--- src/rtl/gt_rst_pkg.sv ---
// Shared types and constants for the GT PHY reset sequencer.
package gt_rst_pkg;

  localparam int unsigned HOLD_W    = 16;
  localparam int unsigned WDOG_W    = 24;
  localparam logic [7:0]  RETRY_MAX = 8'd255;

  typedef enum logic [1:0] {
    StHold     = 2'd0,
    StWaitLock = 2'd1,
    StWaitDone = 2'd2,
    StReady    = 2'd3
  } gt_state_e;

  typedef struct packed {
    logic gt_rst;
    logic tx_rst;
    logic rx_rst;
    logic phy_ready;
  } gt_out_t;

  function automatic gt_out_t state_outputs(gt_state_e st);
    gt_out_t o;
    o.gt_rst    = (st == StHold);
    o.tx_rst    = (st == StHold) || (st == StWaitLock);
    o.rx_rst    = (st == StHold) || (st == StWaitLock);
    o.phy_ready = (st == StReady);
    return o;
  endfunction

endpackage

--- src/rtl/sync_bit.sv ---
// Multi-flop synchronizer for a single asynchronous level; all stages reset to 0.
module sync_bit #(
  parameter int unsigned P_SYNC_STAGES = 2
) (
  input  logic i_clk,
  input  logic i_rst,
  input  logic i_d,
  output logic o_q
);

  logic [P_SYNC_STAGES-1:0] sync_q;
  logic [P_SYNC_STAGES-1:0] sync_d;

  always_comb begin
    sync_d = {sync_q[P_SYNC_STAGES-2:0], i_d};
  end

  always_ff @(posedge i_clk or posedge i_rst) begin
    if (i_rst) begin
      sync_q <= '0;
    end else begin
      sync_q <= sync_d;
    end
  end

  assign o_q = sync_q[P_SYNC_STAGES-1];

endmodule

--- src/rtl/gt_rst_seq.sv ---
// GT PHY reset sequencer: HOLD -> WAIT_LOCK -> WAIT_DONE -> READY with restart counting.
// Define GT_RST_WATCHDOG_EN to add the WAIT_LOCK/WAIT_DONE timeout watchdog.
module gt_rst_seq
  import gt_rst_pkg::*;
#(
  parameter int unsigned P_HOLD_CYCLE  = 10,
  parameter int unsigned P_TIMEOUT     = 50000,
  parameter int unsigned P_SYNC_STAGES = 2
) (
  input  logic       i_clk,
  input  logic       i_rst,
  input  logic       i_pll_lock,
  input  logic       i_tx_rst_done,
  input  logic       i_rx_rst_done,
  output logic       o_gt_rst,
  output logic       o_tx_rst,
  output logic       o_rx_rst,
  output logic       o_phy_ready,
  output logic [7:0] o_retry_cnt
);

  logic lock_s, txd_s, rxd_s;

  sync_bit #(.P_SYNC_STAGES(P_SYNC_STAGES)) u_sync_lock (
    .i_clk(i_clk), .i_rst(i_rst), .i_d(i_pll_lock), .o_q(lock_s)
  );
  sync_bit #(.P_SYNC_STAGES(P_SYNC_STAGES)) u_sync_txd (
    .i_clk(i_clk), .i_rst(i_rst), .i_d(i_tx_rst_done), .o_q(txd_s)
  );
  sync_bit #(.P_SYNC_STAGES(P_SYNC_STAGES)) u_sync_rxd (
    .i_clk(i_clk), .i_rst(i_rst), .i_d(i_rx_rst_done), .o_q(rxd_s)
  );

  gt_state_e         state_q, state_d;
  logic [HOLD_W-1:0] hold_cnt_q, hold_cnt_d;
  logic [7:0]        retry_cnt_q, retry_cnt_d;
  gt_out_t           out_q, out_d;
  logic              restart;
  logic              timeout;

`ifdef GT_RST_WATCHDOG_EN
  logic [WDOG_W-1:0] wdog_q, wdog_d;

  assign timeout = ((state_q == StWaitLock) || (state_q == StWaitDone)) &&
                   (wdog_q == WDOG_W'(P_TIMEOUT - 1));

  always_comb begin
    wdog_d = '0;
    if ((state_d == state_q) && ((state_q == StWaitLock) || (state_q == StWaitDone))) begin
      wdog_d = wdog_q + WDOG_W'(1);
    end
  end

  always_ff @(posedge i_clk or posedge i_rst) begin
    if (i_rst) begin
      wdog_q <= '0;
    end else begin
      wdog_q <= wdog_d;
    end
  end
`else
  logic unused_timeout;

  assign timeout        = 1'b0;
  assign unused_timeout = ^WDOG_W'(P_TIMEOUT);
`endif

  // A timeout wins over forward progress; lock loss and timeout together are one restart.
  always_comb begin
    state_d = state_q;
    restart = 1'b0;
    unique case (state_q)
      StHold: begin
        if (hold_cnt_q == HOLD_W'(P_HOLD_CYCLE - 1)) state_d = StWaitLock;
      end
      StWaitLock: begin
        if (timeout)     restart = 1'b1;
        else if (lock_s) state_d = StWaitDone;
      end
      StWaitDone: begin
        if (!lock_s || timeout)  restart = 1'b1;
        else if (txd_s && rxd_s) state_d = StReady;
      end
      StReady: begin
        if (!(lock_s && txd_s && rxd_s)) restart = 1'b1;
      end
      default: state_d = StHold;
    endcase
    if (restart) state_d = StHold;
  end

  always_comb begin
    hold_cnt_d = '0;
    if ((state_q == StHold) && (state_d == StHold)) begin
      hold_cnt_d = hold_cnt_q + HOLD_W'(1);
    end

    retry_cnt_d = retry_cnt_q;
    if (restart && (retry_cnt_q != RETRY_MAX)) begin
      retry_cnt_d = retry_cnt_q + 8'd1;
    end

    // Outputs are registered from the next state so they always match state_q.
    out_d = state_outputs(state_d);
  end

  always_ff @(posedge i_clk or posedge i_rst) begin
    if (i_rst) begin
      state_q     <= StHold;
      hold_cnt_q  <= '0;
      retry_cnt_q <= '0;
      out_q       <= state_outputs(StHold);
    end else begin
      state_q     <= state_d;
      hold_cnt_q  <= hold_cnt_d;
      retry_cnt_q <= retry_cnt_d;
      out_q       <= out_d;
    end
  end

  assign o_gt_rst    = out_q.gt_rst;
  assign o_tx_rst    = out_q.tx_rst;
  assign o_rx_rst    = out_q.rx_rst;
  assign o_phy_ready = out_q.phy_ready;
  assign o_retry_cnt = retry_cnt_q;

endmodule

--- config.mk ---
export PLATFORM = ihp-sg13g2
export DESIGN_NAME = gt_rst_seq
export DESIGN_NICKNAME = d
export VERILOG_FILES = /design/src/rtl/gt_rst_pkg.sv /design/src/rtl/sync_bit.sv /design/src/rtl/gt_rst_seq.sv
export SDC_FILE = /design/constraint.sdc
export NUM_CORES = 1
export LEC_CHECK = 0
export BUFFER_PORTS_ARGS = -buffer_cell sg13g2_buf_4
export CORE_ASPECT_RATIO = 2
export CORE_UTILIZATION = 35
export CTS_CLUSTER_SIZE = 7
export DETAILED_ROUTE_END_ITERATION = 10
export PLACE_DENSITY = 0.64
export RECOVER_POWER = 25
export REMOVE_ABC_BUFFERS = 1
export SYNTH_ARGS = -nofsm -noshare
export SYNTH_HDL_FRONTEND = slang
export SYNTH_HIERARCHICAL = 1
export SYNTH_SLANG_ARGS = --single-unit
export TNS_END_PERCENT = 10
--- constraint.sdc ---
create_clock -name i_clk -period 1.25 [get_ports i_clk]
set_input_delay 0.0625 -clock i_clk [delete_from_list [all_inputs] [get_ports i_clk]]
set_output_delay 0.0625 -clock i_clk [all_outputs]
set_load 0.02 [all_outputs]
==> impl_metrics.ini, run 1 <==
[outcome]
run_status = completed

[logic_synthesis]
yosys_warnings = 6
ys_ff_latch = 35
avgSynthCellArea_um2 = 19.1
yosys.area.top_type = dfrbpq_1
synth.distinct_cells = 25
mappedNetlistArea_mm2 = 0.00284
synth_area_leaders = dfrbpq_1, xnor2_1, nor2_1
synth_top_area_share_pct = 60.4
syn_inst = 149
ys_seq_area_share_pct = 60.4
synth_ff_type = dfrbpq_1

[setup_path]
cp-endpoint = hold_cnt_q[9]
crit_start = hold_cnt_q[6]
r2r-end = hold_cnt_q[9]
crit_type = reg2reg
start_kind = register
r2r_slack_ns = 0.11
crit_required_ns = 1.35
cp.arrival_ns = 1.24
endpoint_kind = register
path_max_fanout = 8
rr_worst_depth = 6
r2r-start = hold_cnt_q[6]

[pwr]
report.power.total_mw = 3.01
power_switching_uw = 697
ir_worst_vdd_v = 0.00720
sw_frac_of_total_pct = 23.1
power.share.clock_pct = 17.9
p_leak_nw = 299
pwr_density_cell_mw_per_mm2 = 899
comb_power_share_pct = 19.6
seq_power_share_pct = 62.5
cellInternalPower_mw = 2.32

[placement]
placed_area_mm2 = 0.00314
dp_hpwl_um = 3710
port_buffers = 16
place_congestion = 0.500

[route]
drt_iter0_markers = 78
wl_metal4_um = 175
drc = 0
wirelength_um = 4900
via_per_inst = 6.03
num_vias = 1175
drt-pass1-iter-count = 4
ant_nets = 0
wl_per_cell_um = 25.1
wl_metal3_um = 1580
metal2_length_um = 3150

[grt]
antenna_found_initial = 0
grt_pass1_wl_um = 7960
track_usage_pct = 4.84
overflow = 0
grt_max_degree = 9
grt_pass1_vias = 1204

[min_path]
min_path_type = in2async

[cells_and_area]
postLayoutCoreUtil_pct = 42.4
final_cell_area_mm2 = 0.00335
num-fill-cells = 488
syn_to_final_growth_pct = 18.1
layout-drive-gt1-share_pct = 12.8
fin_nets = 197
diodes = 0

[sta]
finalSetupViolCount = 0
hold_violations = 0
rsz0062_at_grt = false
tns_ns = 0
slew_viol_final = 0
worstMarginPinSlew_ns = 0.269
slew_headroom_pct = 89.3
drv_fanout = 0
fmax_ghz = 0.878
final.period_utilization_pct = 91.1
skew_ns = 0.00500
fin_crit_ns = 1.14

[clock_tree]
cts_sinks = 35
cts_buffers = 9
cts_tree = done
cts_max_path_buffers = 2
cts.clk_slew.worst_paths_ns = 0.04
htree_num_levels = 3
worstSkewPairLatency_ns = 0.22
clock-root-buffer = buf_4

[floorplanning]
die_x_um = 98.7
dieArea_mm2 = 0.0160
std_cell_rows = 33
core_region_area_mm2 = 0.00790
nWellTaps = 0
pin_count = 17
start_util_pct = 35.9
dieHeight_um = 162

[flow_run]
maxCapViolations = 0
[cell usage after synthesis, types with 2 or more instances]
master and n:
nor2b_1 2, buf_1 2, inv_1 10, nor3_1 4
nor4_1 7, nand3_1 5, and2_1 4, mux2_1 3
o21ai_1 3, nor2_1 21, nand2b_1 3, dfrbpq_1 35
xnor2_1 11, a21o_1 2, a21oi_1 5, xor2_1 5
nand2_1 8, nand4_1 7, inv_2 3, and4_1 4
[cells in the final DEF, fill, tap and decap left out, drive strengths merged]
cell type,count
buf,39
dfrbpq,35
nor2,21
inv,18
xnor2,11
nand2,8
nand4,7
nor4,7
nand3,5
a21oi,5
xor2,5
and2,4
and4,4
nor3,4
o21ai,3
mux2,3
nand2b,3
dlygate4sd3,3
dlygate4sd2,3
nor2b,2
a21o,2
or2,2
or3,1
[power groups by stage]
stage               Sequential (mW)  Clock (mW)  Combinational (mW)
floorplan                      1.92           0               0.266
global placement               1.89           0               0.574
detailed placement             1.90           0               0.591
CTS                            1.89       0.554               0.598
global route                   1.91       0.610               0.653
finish                         1.89       0.540               0.590
[kinds of logic after synthesis]
kind of cell | after synthesis | synth area share [%]
mux | 3 | 1.92
compound gates | 10 | 3.45
buf+inv | 17 | 4.35
xor+xnor | 16 | 8.18
flops | 35 | 60.4
simple gates | 68 | 21.7
[per-stage QoR]
| step | setup WS [ns] | hold WS, ns | cells |
|---|---|---|---|
| after global placement | 0.152 | 0.155 | 177 |
| after floorplan | 0.0202 | 0.0947 | 145 |
| after CTS | 0.0919 | 0.0492 | 194 |
| after global routing | 0.00183 | 0.106 | 195 |
| after detailed placement | 0.102 | 0.155 | 177 |
| final | 0.111 | 0.100 | 195 |
[worst min path at each step]
stage / endpoint / cells past startpoint / from
2_1_floorplan: u_sync_lock/sync_q[0] / 0 / i_pll_lock
3_3_place_gp: u_sync_lock/sync_q[0] / 1 / i_pll_lock
3_5_place_dp: u_sync_txd/sync_q[0] / 1 / i_tx_rst_done
4_1_cts: u_sync_txd/sync_q[0] / 2 / i_rst
5_1_grt: u_sync_rxd/sync_q[0] / 2 / i_rst
6_report: u_sync_lock/sync_q[1] / 2 / i_rst
[routing by layer]
| layer | vias to the layer above | part of all wire (%) | global-route usage, % |
|---|---|---|---|
| Metal3 | 28 | 32 | 5.15 |
| Metal4 | 0 | 3.6 | 0 |
| Metal2 | 529 | 64 | 15.4 |
| Metal1 | 618 | - | - |
| Metal5 | - | 0 | 0 |
[repair_timing]
item | in CTS | in global routing
hold buffers | 3 | 0
resized for setup | 0 | 0
setup endpoints to repair | 0 | 3
hold endpoints to repair | 3 | 0
setup buffers | 0 | 1
[final cells by class]
cell class                 instances  area (um^2)  area share (%)
inverter                          13         70.8            2.11
clock buffer                       9          131            3.90
timing repair buffer              36          408            12.2
multi-input combinational         97         1000            29.9
sequential                        35         1710            51.1
clock inverter                     5         27.2           0.812
[flip-flops by register name (all words and copies together), names as in the netlist]
name and cells:
o_retry_cnt 8, o_gt_rst 1, state_q 2, u_sync_txd/sync_q 2, u_sync_rxd/sync_q 2, u_sync_lock/sync_q 2
hold_cnt_q 16, o_rx_rst 1, o_phy_ready 1
[worst max-delay path: stages, from the launching register on]
cell      delay (ns)
dfrbpq_1        0.21
nor4_1          0.17
nand4_1         0.17
o21ai_1         0.15
buf_2           0.14
buf_2           0.13
nor2_1          0.05
Power figures use the tool's default switching activity.
==> inputs of run 2 (changes only) <==
--- a/config.mk
+++ b/config.mk
@@ -6,11 +6,10 @@
 export NUM_CORES = 1
 export LEC_CHECK = 0
 export BUFFER_PORTS_ARGS = -buffer_cell sg13g2_buf_4
-export CORE_ASPECT_RATIO = 2
-export CORE_UTILIZATION = 35
+export CORE_UTILIZATION = 40
 export CTS_CLUSTER_SIZE = 7
 export DETAILED_ROUTE_END_ITERATION = 10
-export PLACE_DENSITY = 0.64
+export PLACE_DENSITY = 0.7
 export RECOVER_POWER = 25
 export REMOVE_ABC_BUFFERS = 1
 export SYNTH_ARGS = -nofsm -noshare
==> impl_metrics.ini, run 2 (synthesis gave the netlist of run 1 again) <==
[route]
wl_per_cell_um = 22.7
wirelength_um = 4280
drc = 0
ant_nets = 0
via_per_inst = 5.86
drt_iter0_markers = 58
drt-pass1-iter-count = 4
num_vias = 1102

[flow_run]
maxCapViolations = 0

[cells_and_area]
fin_nets = 190
final_common_cell = dfrbpq_1
regMostFlops = hold_cnt_q
num-fill-cells = 374
regArea_mm2 = 0.00171
syn_to_final_growth_pct = 16.0
postLayoutCoreUtil_pct = 49.7
multi_input_area_mm2 = 0.00100
layout-drive-gt1-share_pct = 12.2
post_layout_nonfiller_instances = 188
most-common-layout-cells = dfrbpq_1, nor2_1, buf_4, inv_1, xnor2_1
diodes = 0
largest_reg_flops = 16

[sta]
final.period_utilization_pct = 89.5
drv_fanout = 0
rsz0062_at_grt = false
worstMarginPinSlew_ns = 0.272
hold_violations = 0
tns_ns = 0
slew_headroom_pct = 89.2
skew_ns = 0.00270
finalSetupViolCount = 0
fin_crit_ns = 1.12
fmax_ghz = 0.894
slew_viol_final = 0
timing.hold.ws_ns = 0.0923

[grt]
grt_pass1_vias = 1175
grt.busiest_layer = Metal2
antenna_found_initial = 0
grt_max_degree = 9
metal4_usage_pct = 0
gr-usage-metal3_pct = 6.94
use_metal2_pct = 12.8
track_usage_pct = 4.75
grt_pass1_wl_um = 7320
overflow = 0

[setup_path]
endpoint_kind = register
path_max_fanout = 8
rr_worst_depth = 5
cpPeakStageDelay_ns = 0.21
crit_chain = nor4_1 > nand4_1 > o21ai_1 > buf_2 > and2_1
crit_type = reg2reg
start_kind = register
r2r_slack_ns = 0.13
crit_required_ns = 1.36
cp.arrival_ns = 1.23
critPathSlowestCell = dfrbpq_1

[pwr]
comb_power_share_pct = 18.9
seq_power_share_pct = 63.1
cellInternalPower_mw = 2.31
pwr_density_cell_mw_per_mm2 = 906
ir_worst_vdd_v = 0.0123
power.share.clock_pct = 18.0
power_switching_uw = 676
sw_frac_of_total_pct = 22.7
p_leak_nw = 225

[clock_tree]
cts_buffers = 9
cts_sinks = 35
worstSkewPairLatency_ns = 0.23
clock-root-buffer = buf_4
cts_max_path_buffers = 2
htree_num_levels = 3
cts.clk_slew.worst_paths_ns = 0.04
cts_tree = done

[floorplanning]
start_util_pct = 42.8
dieHeight_um = 119
core_region_area_mm2 = 0.00663
std_cell_rows = 21
nWellTaps = 0
pin_count = 17
dieArea_mm2 = 0.0142
die_x_um = 119

[placement]
dp_cells = 171
place_congestion = 0.528
dp_hpwl_um = 3200
port_buffers = 16

[min_path]
min_path_type = in2async

[outcome]
run_status = completed
-- run 2: metrics by stage --
stage               setup slack, ns  instance area (um^2)  power, mW
finish                        0.132                  3290       2.98
CTS                          0.0691                  3300       3.01
global placement              0.156                  3100       2.44
floorplan                    0.0202                  2790       2.19
detailed placement           0.0917                  3100       2.46
global route                0.00687                  3290       3.14
-- run 2: cell type report --
class,count,area share [%]
multi-input combinational,97,30.4
sequential,35,52.1
clock buffer,9,3.97
timing repair buffer,29,10.6
inverter,13,2.15
clock inverter,5,0.826
-- run 2: power by group through the flow --
stage,registers (mW),clock network (mW),logic (mW)
global placement,1.89,0,0.545
floorplan,1.92,0,0.266
CTS,1.88,0.554,0.571
global route,1.91,0.609,0.625
finish,1.88,0.538,0.564
detailed placement,1.90,0,0.562
-- run 2: worst paths after layout --
path	from	to
setup / recovery	hold_cnt_q[13]	o_gt_rst
hold / removal	i_rst	u_sync_txd/sync_q[1]
setup reg to reg	hold_cnt_q[13]	o_gt_rst
hold reg to reg	u_sync_rxd/sync_q[0]	u_sync_rxd/sync_q[1]
max in group asynchronous	i_rst	o_retry_cnt[3]
min in group i_clk	u_sync_rxd/sync_q[0]	u_sync_rxd/sync_q[1]
-- run 2: repair_timing --
item | in CTS | in global routing
hold buffers | 3 | 0
setup buffers | 0 | 0
endpoints found under the setup margin | 0 | 7
resized for setup | 0 | 1
endpoints found under the hold margin | 3 | 0
-- run 2: per-layer routing --
metal   wire, um  vias to the layer above
Metal2      2430                      480
Metal3      1810                       14
Metal1         -                      606
Metal5         6                        -
Metal4        22                        2
-- run 2: critical path: cells and delay by family (launching register included) --
family | cells | cell delay (ns)
flip-flops | 1 | 0.21
AO/OA/AOI/OAI | 1 | 0.17
AND/OR/NAND/NOR | 3 | 0.46
buffers and inverters | 1 | 0.16
==> inputs of run 3 (changes only) <==
--- a/config.mk
+++ b/config.mk
@@ -9,7 +9,7 @@
 export CORE_UTILIZATION = 40
 export CTS_CLUSTER_SIZE = 7
 export DETAILED_ROUTE_END_ITERATION = 10
-export PLACE_DENSITY = 0.7
+export PLACE_DENSITY = 0.73
 export RECOVER_POWER = 25
 export REMOVE_ABC_BUFFERS = 1
 export SYNTH_ARGS = -nofsm -noshare
==> constraint.sdc (replaced) <==
create_clock -name i_clk -period 0.9 [get_ports i_clk]
set_input_delay 0.045 -clock i_clk [delete_from_list [all_inputs] [get_ports i_clk]]
set_output_delay 0.045 -clock i_clk [all_outputs]
set_load 0.02 [all_outputs]
==> impl_metrics.ini, run 3 (synthesis gave the netlist of run 1 again) <==
[pwr]
power_switching_mw = 1.01
p_leak_nw = 203
cellInternalPower_mw = 3.34
sw_frac_of_total_pct = 23.2
seq_power_share_pct = 58.7
pwr_density_cell_mw_per_mm2 = 1180
power.share.clock_pct = 17.0
ir_worst_vdd_v = 0.0133
comb_power_share_pct = 24.4

[setup_path]
endpoint_kind = register
crit_start = hold_cnt_q[8]
cpPeakStageDelay_ns = 0.19
path_max_fanout = 8
cp.arrival_ns = 1.15
crit_type = reg2reg
crit_chain = nor4_2 > nand4_1 > o21ai_1 > buf_4 > and2_1
critPathSlowestCell = dfrbpq_1
crit_required_ns = 1.01
r2r-start = hold_cnt_q[8]
start_kind = register

[placement]
port_buffers = 16
dp_hpwl_um = 3620
place_congestion = 0.543
dp_slack_ns = -0.190

[floorplanning]
start_util_pct = 42.8
die_x_um = 119
pin_count = 17
core_region_area_mm2 = 0.00663
dieHeight_um = 119
nWellTaps = 0
dieArea_mm2 = 0.0142
std_cell_rows = 21

[route]
wl_metal4_um = 74
wirelength_um = 4860
drt-pass1-iter-count = 4
wl_metal3_um = 1950
drc = 0
metal2_length_um = 2840
wl_per_cell_um = 21.5
drt_iter0_markers = 78
via_per_inst = 5.69
ant_nets = 0
num_vias = 1285

[cells_and_area]
most-common-layout-cells = buf_1, dfrbpq_1, buf_4, nor2_1, inv_1
layout-drive-gt1-share_pct = 20.8
largest_reg_flops = 16
fin_nets = 228
postLayoutCoreUtil_pct = 55.4
final_common_cell = buf_1
diodes = 0
syn_to_final_growth_pct = 29.5
regMostFlops = hold_cnt_q

[sta]
rsz0062_at_grt = true
hold_violations = 0
drv_fanout = 0
finalSetupViolCount = 20
final.period_utilization_pct = 116
slew_viol_final = 0
fin_crit_ns = 1.04
skew_ns = 0.00361
fin_ws_ns = -0.143
worstMarginPinSlew_ns = 0.219
fmax_ghz = 0.959
slew_headroom_pct = 91.3

[grt]
grt_pass1_vias = 1391
antenna_found_initial = 0
overflow = 0
grt_pass1_wl_um = 8360
grt_max_degree = 9
track_usage_pct = 5.45

[clock_tree]
clock-root-buffer = buf_4
worstSkewPairLatency_ns = 0.22
cts_sinks = 35
cts.clk_slew.worst_paths_ns = 0.04
cts_tree = done
cts_max_path_buffers = 2
cts_buffers = 9
htree_num_levels = 3

[flow_run]
maxCapViolations = 0

[outcome]
violations = setup timing
run_status = complete, but fails checks

[min_path]
min_path_type = in2async
## run 3: area by class of cell
cell class,instances,area [um^2]
fill,373,2950
inverter,13,70.8
multi-input combinational,97,1070
sequential,35,1720
timing repair buffer,67,657
clock buffer,9,131
clock inverter,5,27.2
## run 3: power groups by stage
stage | Combinational [mW] | Clock, mW | Sequential (mW)
4_1_cts | 1.04 | 0.761 | 2.55
6_report | 1.06 | 0.739 | 2.55
3_5_place_dp | 0.979 | 0 | 2.57
3_3_place_gp | 0.940 | 0 | 2.56
2_1_floorplan | 0.369 | 0 | 2.67
5_1_grt | 1.17 | 0.835 | 2.58
## run 3: critical path: cells and delay by family, from the launching register on
| family | cells | cell delay [ns] |
|---|---|---|
| buffers and inverters | 1 | 0.17 |
| AO/OA/AOI/OAI | 1 | 0.18 |
| flip-flops | 1 | 0.19 |
| AND/OR/NAND/NOR | 3 | 0.39 |
## run 3: per-stage QoR
stage / power, mW / instances / hold WS, ns / instance area [um^2] / TNS, ns
after detailed placement: 3.55 / 206 / 0.137 / 3370 / -2.86
after CTS: 4.35 / 226 / 0.0261 / 3670 / -1.81
after global placement: 3.50 / 206 / 0.137 / 3370 / -1.66
after global routing: 4.58 / 226 / 0.0693 / 3680 / -3.82
final: 4.35 / 226 / 0.0803 / 3680 / -2.00
after floorplan: 3.04 / 145 / 0.0772 / 2790 / -4.81
## run 3: worst paths after layout
check	cells after the start	slack, ns	to
worst max-delay path	5	-0.14	o_gt_rst
worst min-delay path	2	0.08	u_sync_rxd/sync_q[1]
worst max register to register	5	-0.14	o_gt_rst
worst min register to register	0	0.20	u_sync_rxd/sync_q[1]
max in group asynchronous	3	0.42	o_retry_cnt[4]
min in group i_clk	0	0.20	u_sync_rxd/sync_q[1]
## run 3: timing repair
| action | CTS | global route |
|---|---|---|
| endpoints found under the setup margin | 23 | 26 |
| resized for setup | 13 | 7 |
| setup buffers | 3 | 0 |
| hold buffers | 3 | 0 |
| endpoints found under the hold margin | 3 | 0 |
| pin swaps | 9 | 4 |
## run 3: per-layer routing
| metal | share of wire (%) | GRT usage (%) | vias to the layer above |
|---|---|---|---|
| Metal5 | 0.062 | 0 | - |
| Metal4 | 1.5 | 0 | 2 |
| Metal3 | 40 | 8.18 | 29 |
| Metal2 | 58 | 14.4 | 574 |
| Metal1 | - | - | 680 |
